**src/rtl/sram_master.sv**
```systemverilog
// Single-port SRAM master: byte/half/word loads and stores with lane steering and a valid/ready response.
// Optional misalignment error reporting is enabled by defining SRAM_MASTER_ALIGN_CHECK_EN.
module sram_master #(
  parameter int ADDR_WIDTH = 16
) (
  input  logic                  clk,
  input  logic                  rst,
  input  logic                  req_valid,
  output logic                  req_ready,
  input  logic                  req_we,
  input  logic [1:0]            req_size,
  input  logic                  req_signed,
  input  logic [31:0]           req_addr,
  input  logic [31:0]           req_wdata,
  output logic                  resp_valid,
  input  logic                  resp_ready,
  output logic [31:0]           resp_rdata,
  output logic                  resp_err,
  output logic                  sram_en,
  output logic [3:0]            sram_we,
  output logic [ADDR_WIDTH-1:0] sram_addr,
  output logic [31:0]           sram_wdata,
  input  logic [31:0]           sram_rdata
);

  // state | meaning
  // IDLE  | no transaction outstanding, ready for a request
  // RD    | load issued last cycle, SRAM data arrives this cycle
  // RESP  | response presented, waiting for resp_ready
  typedef enum logic [1:0] {IDLE, RD, RESP} state_t;

  state_t      state, state_nxt;
  logic        accept;
  logic        err;
  logic        is_byte, is_half;
  logic [1:0]  lane_addr;
  logic [1:0]  addr_q;
  logic [1:0]  size_q;
  logic        signed_q;
  logic [7:0]  ld_byte;
  logic [15:0] ld_half;
  logic [31:0] load_data;
  logic        unused_addr_bits;

  assign unused_addr_bits = ^req_addr[31:ADDR_WIDTH+2];

  assign is_byte = (req_size == 2'b00);
  assign is_half = (req_size == 2'b01);

`ifdef SRAM_MASTER_ALIGN_CHECK_EN
  assign err = (is_half && req_addr[0]) ||
               (!is_byte && !is_half && (req_addr[1:0] != 2'b00));
`else
  assign err = 1'b0;
`endif

  // Misaligned low bits are forced to the natural alignment of the access size.
  assign lane_addr = is_byte ? req_addr[1:0] :
                     is_half ? {req_addr[1], 1'b0} : 2'b00;

  assign accept = req_valid && req_ready;

  always_ff @(posedge clk) begin
    if (rst) state <= IDLE;
    else     state <= state_nxt;
  end

  always_comb begin
    state_nxt = state;
    case (state)
      IDLE: if (accept) state_nxt = (!req_we && !err) ? RD : RESP;
      RD:   state_nxt = RESP;
      RESP: begin
        if (resp_ready) begin
          if (accept) state_nxt = (!req_we && !err) ? RD : RESP;
          else        state_nxt = IDLE;
        end
      end
      default: state_nxt = IDLE;
    endcase
  end

  always_comb begin
    req_ready  = (state == IDLE) || ((state == RESP) && resp_ready);
    sram_en    = req_valid && req_ready && !err && !rst;
    sram_addr  = req_addr[ADDR_WIDTH+1:2];
    sram_wdata = is_byte ? {4{req_wdata[7:0]}} :
                 is_half ? {2{req_wdata[15:0]}} : req_wdata;
    sram_we    = 4'b0000;
    if (sram_en && req_we) begin
      if (is_byte)      sram_we = 4'b0001 << lane_addr;
      else if (is_half) sram_we = 4'b0011 << lane_addr;
      else              sram_we = 4'b1111;
    end
  end

  always_comb begin
    case (addr_q)
      2'd0:    ld_byte = sram_rdata[7:0];
      2'd1:    ld_byte = sram_rdata[15:8];
      2'd2:    ld_byte = sram_rdata[23:16];
      default: ld_byte = sram_rdata[31:24];
    endcase
    ld_half = addr_q[1] ? sram_rdata[31:16] : sram_rdata[15:0];
    case (size_q)
      2'b00:   load_data = {{24{signed_q & ld_byte[7]}}, ld_byte};
      2'b01:   load_data = {{16{signed_q & ld_half[15]}}, ld_half};
      default: load_data = sram_rdata;
    endcase
  end

  always_ff @(posedge clk) begin
    if (rst) begin
      addr_q     <= 2'b00;
      size_q     <= 2'b00;
      signed_q   <= 1'b0;
      resp_valid <= 1'b0;
      resp_rdata <= 32'h0;
      resp_err   <= 1'b0;
    end else begin
      if (accept && !req_we && !err) begin
        addr_q   <= lane_addr;
        size_q   <= req_size;
        signed_q <= req_signed;
      end
      if (accept) begin
        // Stores and errors respond next cycle; loads wait for RD to fill in data.
        resp_valid <= req_we || err;
        resp_rdata <= 32'h0;
        resp_err   <= err;
      end else if (state == RD) begin
        resp_valid <= 1'b1;
        resp_rdata <= load_data;
        resp_err   <= 1'b0;
      end else if ((state == RESP) && resp_ready) begin
        resp_valid <= 1'b0;
        resp_rdata <= 32'h0;
        resp_err   <= 1'b0;
      end
    end
  end

endmodule
```
**config.mk**
```make
export PLATFORM = asap7
export DESIGN_NAME = sram_master
export DESIGN_NICKNAME = d
export VERILOG_FILES = /design/src/rtl/sram_master.sv
export SDC_FILE = /design/constraint.sdc
export NUM_CORES = 1
export LEC_CHECK = 0
export ABC_AREA = 1
export CELL_PAD_IN_SITES_DETAIL_PLACEMENT = 0
export CELL_PAD_IN_SITES_GLOBAL_PLACEMENT = 1
export CORE_UTILIZATION = 35
export CORNER = WC
export CTS_CLUSTER_DIAMETER = 25
export DETAILED_ROUTE_END_ITERATION = 6
export DONT_BUFFER_PORTS = 1
export PLACE_DENSITY = 0.7
export SETUP_SLACK_MARGIN = 20.0
export SYNTH_ARGS = -nofsm -noshare
export SYNTH_HDL_FRONTEND = slang
export SYNTH_SLANG_ARGS = --single-unit
```
**constraint.sdc**
```tcl
# times in ps, capacitances in fF
create_clock -name clk -period 730 [get_ports clk]
set_input_delay 36.5 -clock clk [delete_from_list [all_inputs] [get_ports clk]]
set_output_delay 36.5 -clock clk [all_outputs]
set_load 1 [all_outputs]
```
==> flow_summary_export.csv, run 1 <==
group,metric,value,unit
grt,grt_util_all_layers,0.0762,
yosys,synth_fp_nets,525,
die,row_count,42,
worst_setup_path,critical_path_required,790,ps
drt,route.vias.total,3569,
worst_setup_path,path_buf_inv,1,
yosys,synth_cell_types,27,
drt,dr.pass1.iters,4,
die,die_area,181,sq um
layout,fin_area,49.5,sq um
worst_setup_path,r2r_start,"addr_q[1]",
sta,worst_pin_slew,257,ps
yosys,synth-async-reset-ratio,0,
status,status,"completed",
drt,dr_wl_m4,160,um
sta,setup_viol,0,
worst_setup_path,endpoint_kind,"flop",
cts,cts.sinks,40,
placement,dpl.hpwl,876,um
yosys,yosys_warnings,1,
yosys,synth_most_common_cell,"INVx1",
sta,fin_skew,4.48,ps
power,ir_drop,1.08,mV
sta,maxSlewViolCount,0,
worst_setup_path,arrival,578,ps
min_path,min_path_cells,3,
layout,fill_cells,692,
layout,syn_to_final_growth,7.50,%
sta,tns,0,ps
sta,rsz0062_at_grt,"false",
power,power_leakage,566,nW
cts,post_cts_resized,0,
sta,fmax,1930,MHz
worst_setup_path,start_kind,"flop",
die,fp.dieW,13.5,um
worst_setup_path,reg2reg_setup_slack,212,ps
worst_setup_path,path_cells,"BUFx2, NOR2x1, AOI21x1, OAI21x1, AOI21x1, OAI21x1, AOI21x1",
worst_setup_path,cp_max_fo,18,
die,core,129,sq um
worst_setup_path,cp_top_family,"compound AO/OA/AOI/OAI gates",
yosys,synth_seq_area_share,0.253,
worst_setup_path,max_stage_delay,123,ps
grt,grt_pass1_wl,1720,um
placement,dp.cells,465,
yosys,yosysTopAreaCellShare,0.253,
yosys,synth_top_cells_by_count,"INVx1, AOI21x1, NAND2x1, AND2x2",
yosys,synth_area_leaders,"DFFHQNx1, AOI21x1, OAI21x1",
drt,drt_iter0_markers,43,
grt,grt_max_degree,34,
yosys,yosys_register_bits,40,
yosys,syn_area,46.1,sq um
sta,finalCritPeriodShare,0.709,
cts,clock-root-buffer,"BUFx4",
power,power_per_cell_area,2840,mW/mm^2
placement,dpl_cell_area,45.2,sq um
sta,min_period,518,ps
layout,instances_no_fill,511,
placement,gp_congestion,0.549,
min_path,holdPathEnd,"addr_q[1]",
min_path,hold_path_class,"in2reg",
cts,path_clk_slew,38,ps
worst_setup_path,path_common_cell,"AOI21x1",
placement,port_buffers,0,
drt,wirelength_m2,400,um
layout,multiInputGateArea,28.0,sq um
cts,h-tree-depth,2,
yosys,ys.flop_type,"DFFHQNx1",
grt,overflow,0,
layout,diodes,0,
worst_setup_path,crit_slowest_cell,"AOI21x1",
worst_setup_path,r2r_cells,7,
layout,nets,530,
sta,max_slew_margin,0.197,
cts,cts_tree,"done",
sta,holdWs,3.48,ps
drt,wl_per_cell,2.26,um
drt,via_per_inst,6.98,
drt,detail_route.wirelength,1160,um
layout,drive_gt1_frac,0.274,
worst_setup_path,r2r-end,"resp_rdata[16]",
cts,postCtsSetupBuffers,0,
cts,postCtsHoldBufs,38,
drt,drc,0,
cts,clk_latency,82,ps
drt,wl_m3,492,um
power,fin_total_pwr,0.140,mW
cts,clockBufferDepth,2,
yosys,yosysTopAreaCell,"DFFHQNx1",
grt,first_global_vias,3442,
die,initial_core_util,0.356,
yosys,postSynthCellCount,421,
job,maxCapViolCount,0,
worst_setup_path,path_class,"reg2reg",
cts,cts_buffers,5,
min_path,hold_path_startpoint,"req_addr[1]",
yosys,syn_avg_cell_area,0.109,sq um
sta,hold_viol_final,0,
layout,seqCellArea,11.7,sq um
die,io_pins,192,
die,die_h,13.5,um
drt,ant_nets,0,
[registers in the layout (all words and copies together), names as in the netlist]
register	count
addr_q	2
resp_rdata	32
signed_q	1
size_q	2
resp_valid	1
state	2
[cells by family (layout without fill, tap and decap cells)]
group,after synthesis,count (layout),synth area share
AOI/OAI and AO/OA,152,152,0.362
xor gates and xnor gates,1,1,0.00348
buffers and inverters,102,108,0.137
DFF,40,40,0.253
other,1,1,0.000950
and+or+nand+nor,125,125,0.243
[tightest hold or removal path: cells and delay by family]
| kind | cells | cell delay [ps] |
|---|---|---|
| AND/OR/NAND/NOR | 1 | 22 |
| AO/OA/AOI/OAI | 1 | 37 |
| buffers and inverters | 1 | 16 |
[metrics by stage]
stage          worst slack, ps  utilization
6_report                   212        0.383
5_1_grt                    193        0.383
4_1_cts                    215        0.383
3_5_place_dp               219        0.350
3_3_place_gp               222        0.350
2_1_floorplan              358            -
[cell type report]
| class | instances | share of cell area |
|---|---|---|
| Multi-Input combinational cell | 278 | 0.566 |
| Clock buffer | 8 | 0.0303 |
| Inverter | 56 | 0.0518 |
| Sequential cell | 40 | 0.236 |
| Timing Repair Buffer | 44 | 0.0657 |
| Tie cell | 1 | 0.000883 |
| Tap cell | 84 | 0.0495 |
[cells in the final DEF (no fill, tap or decap), types with 2 or more instances in the layout]
cell type,netlist,layout
AOI21x1,51,51
AND3x1,5,5
NAND2x2,2,2
NAND2x1,51,51
BUFx3,7,3
OA21x2,14,14
OAI21x1,40,40
BUFx24,0,2
BUFx4,1,5
OR3x1,2,2
BUFx2,36,41
NOR2x1,18,18
DFFHQNx1,40,40
AO221x1,8,8
INVx1,53,53
AO21x1,38,38
AND2x2,44,44
[worst max-delay path by stage]
stage                                end  slack, ps      start  cells after the start
final                     resp_rdata[16]        212  addr_q[1]                      7
after detailed placement  resp_rdata[28]        219  addr_q[1]                      7
after global placement    resp_rdata[28]        222  addr_q[1]                      7
after global routing      resp_rdata[16]        193  addr_q[1]                      7
after floorplan           resp_rdata[29]        358  addr_q[1]                      9
after CTS                 resp_rdata[28]        215  addr_q[1]                      7
[where the power goes]
part           internal [mW]  switching (mW)
sequential            0.0524        0.000932
clock                 0.0331          0.0186
combinational         0.0141          0.0208
total                 0.0996          0.0403
[metal layers]
| layer | GRT usage | vias to the layer above |
|---|---|---|
| M6 | 0.00107 | 0 |
| M4 | 0.0411 | 107 |
| M2 | 0.154 | 1827 |
| M1 | - | 1347 |
| M7 | 0 | - |
| M5 | 0.0349 | 4 |
| M3 | 0.144 | 284 |
Note: power is estimated with default switching activity, not from simulation.
==> run 2: changes to the inputs <==
Settings changed: ABC_AREA 1 to 0.
Clock period 730 ps to 490 ps, I/O delays scaled along.
==> run 2 against run 1 <==
  * Worst setup slack lost 160 ps
  * Final cell count grew 8.0%
  * Sequential cell count is the same
==> flow_summary_export.csv, run 2 <==
group,metric,value,unit
worst_setup_path,max_stage_delay,119,ps
layout,nets,567,
yosys,synth_compound_area_frac,0.372,
placement,port_buffers,0,
die,die_h,14.0,um
yosys,synth_comb_area_leader,"compound AO/OA/AOI/OAI gates",
worst_setup_path,path_cells,"BUFx2, OA21x2, OR4x1, BUFx3, AO31x2, AOI21x1",
layout,drive_gt1_frac,0.425,
worst_setup_path,reg2reg_setup_slack,51,ps
worst_setup_path,startpoint,"addr_q[1]",
cts,postCtsSetupBuffers,0,
cts,cts_tree,"done",
layout,seqCellArea,11.7,sq um
layout,final_cell_mix,"BUFx2, AND2x2, INVx1",
drt,via_per_inst,7.20,
yosys,synth_top_cells_by_count,"AND2x2, BUFx2, INVx1, AO21x1, DFFHQNx1",
yosys,yosys_register_bits,40,
yosys,synth_fp_nets,554,
worst_setup_path,r2r-end,"resp_rdata[22]",
yosys,yosysTopAreaCell,"DFFHQNx1",
placement,gp_congestion,0.567,
yosys,synth_most_common_cell,"AND2x2",
yosys,synth_area_leaders,"DFFHQNx1, AND2x2, AO21x1",
cts,path_clk_slew,37,ps
cts,cts_buffers,5,
grt,grt_max_degree,26,
layout,layout_commonest_cell,"BUFx2",
grt,grt_util_all_layers,0.0790,
worst_setup_path,start_kind,"flop",
yosys,ys.flop_type,"DFFHQNx1",
yosys,synth_seq_area_share,0.232,
cts,clockBufferDepth,2,
yosys,synth-async-reset-ratio,0,
layout,largest_reg_flops,32,
sta,tns,0,ps
drt,wl_per_cell,2.34,um
worst_setup_path,critical_path_required,546,ps
layout,syn_to_final_growth,7.95,%
status,status,"completed",
worst_setup_path,path_class,"reg2reg",
layout,fill_cells,737,
worst_setup_path,cp_max_fo,16,
placement,dpl.hpwl,967,um
sta,fmax,2280,MHz
job,maxCapViolCount,0,
cts,clock-root-buffer,"BUFx4",
worst_setup_path,endpoint_kind,"flop",
grt,first_global_vias,3808,
layout,diodes,0,
grt,overflow,0,
power,power_per_cell_area,3590,mW/mm^2
sta,fin_skew,4.38,ps
power,power_leakage,630,nW
worst_setup_path,endpoint,"resp_rdata[22]",
yosys,yosys.area_share.simple,0.250,
sta,finalCritPeriodShare,0.897,
yosys,syn_avg_cell_area,0.112,sq um
drt,drt_iter0_markers,124,
sta,maxSlewViolCount,0,
layout,post-route-util,0.383,
drt,dr.pass1.iters,5,
yosys,synth_cell_types,29,
worst_setup_path,cp_top_family,"buffers and inverters",
sta,setup_viol,0,
yosys,postSynthCellCount,450,
power,ir_drop,1.45,mV
worst_setup_path,r2r_start,"addr_q[1]",
sta,rsz0062_at_grt,"false",
sta,worst_pin_slew,229,ps
yosys,yosysTopAreaCellShare,0.232,
worst_setup_path,r2r_cells,6,
die,io_pins,192,
drt,drc,0,
yosys,synth_xor_area_frac,0,
die,die_area,195,sq um
die,core,142,sq um
sta,max_slew_margin,0.284,
min_path,hold_path_class,"in2reg",
drt,ant_nets,0,
grt,grt_pass1_wl,1950,um
sta,hold_viol_final,0,
cts,clk_latency,81,ps
layout,multiInputGateArea,31.3,sq um
worst_setup_path,path_buf_inv,2,
yosys,syn_area,50.3,sq um
layout,regMostFlops,"resp_rdata",
die,fp.dieW,14.0,um
yosys,synth-adder-area-share,0,
cts,cts.sinks,40,
sta,min_period,439,ps
die,initial_core_util,0.354,
worst_setup_path,cp.depth,6,
die,row_count,44,
worst_setup_path,arrival,496,ps
drt,detail_route.wirelength,1290,um
yosys,yosys_warnings,1,
worst_setup_path,crit_slowest_cell,"DFFHQNx1",
drt,route.vias.total,3976,
cts,h-tree-depth,2,
run 2: cell types whose count changed in the layout (fill, tap and decap cells not counted), moves of 8 or more:
cell / previous run / this run
AND2x2: 44 / 54
BUFx2: 41 / 66
AND3x1: 5 / 13
NAND2x1: 51 / 36
AO31x2: 0 / 18
OAI21x1: 40 / 0
AO21x1: 38 / 50
NOR2x1: 18 / 2
OA211x2: 0 / 14
AOI21x1: 51 / 20
OR3x1: 2 / 31
run 2: metal layers:
metal	wire length [um]	vias to the layer above	track usage
M7	0	-	0
M6	1	0	0.00167
M5	114	10	0.0399
M4	140	128	0.0378
M3	571	281	0.149
M2	464	2031	0.160
M1	-	1526	-
run 2: worst reg2reg max path: cells and delay by family (launching register included):
| family | cells | stage delay (ps) |
|---|---|---|
| AO/OA/AOI/OAI | 3 | 106 |
| buffers and inverters | 2 | 129 |
| flip-flops | 1 | 119 |
| AND/OR/NAND/NOR | 1 | 61 |
run 2: where the power goes:
part           switching (mW)  internal (mW)
registers             0.00152         0.0783
logic                  0.0277         0.0301
clock network          0.0258         0.0307
run 2: per-stage QoR:
| step | cells | cell area, sq um | power (mW) | setup slack [ps] | hold WS, ps |
|---|---|---|---|---|---|
| 2_1_floorplan | 450 | 50.3 | 0.135 | 105 | 34.7 |
| 3_3_place_gp | 487 | 49.1 | 0.134 | 58.3 | 36.2 |
| 3_5_place_dp | 487 | 49.1 | 0.134 | 59.1 | 35.9 |
| 4_1_cts | 545 | 53.7 | 0.195 | 53.5 | 0.338 |
| 5_1_grt | 552 | 54.3 | 0.201 | 41.7 | 0.230 |
| 6_report | 552 | 54.3 | 0.195 | 50.7 | 2.12 |
run 2: cells by family after synthesis:
logic type | Yosys count
AOI/OAI and AO/OA | 149
other | 1
buffers and inverters | 118
DFF | 40
and+or+nand+nor | 142
run 2: worst min path at each step:
stage	startpoint	to	slack, ps	depth (start not counted)
finish	sram_rdata[24]	resp_rdata[24]	2	4
global route	sram_rdata[29]	resp_rdata[29]	0.2	4
CTS	sram_rdata[1]	resp_rdata[1]	0.3	3
detailed placement	req_we	state[0]	36	2
global placement	req_we	state[0]	36	2
floorplan	req_we	state[0]	35	2
run 2: cell type report:
class                           instances  area share
Sequential cell                        40       0.215
Tie cell                                1    0.000806
Tap cell                               88      0.0473
Clock buffer                            8      0.0191
Timing Repair Buffer                   71      0.0984
Multi-Input combinational cell        291       0.576
Inverter                               53      0.0433
run 2: what timing repair did:
action	4_1_cts	5_1_grt
hold endpoints to repair	36	7
resized for setup	0	0
hold buffers	50	7
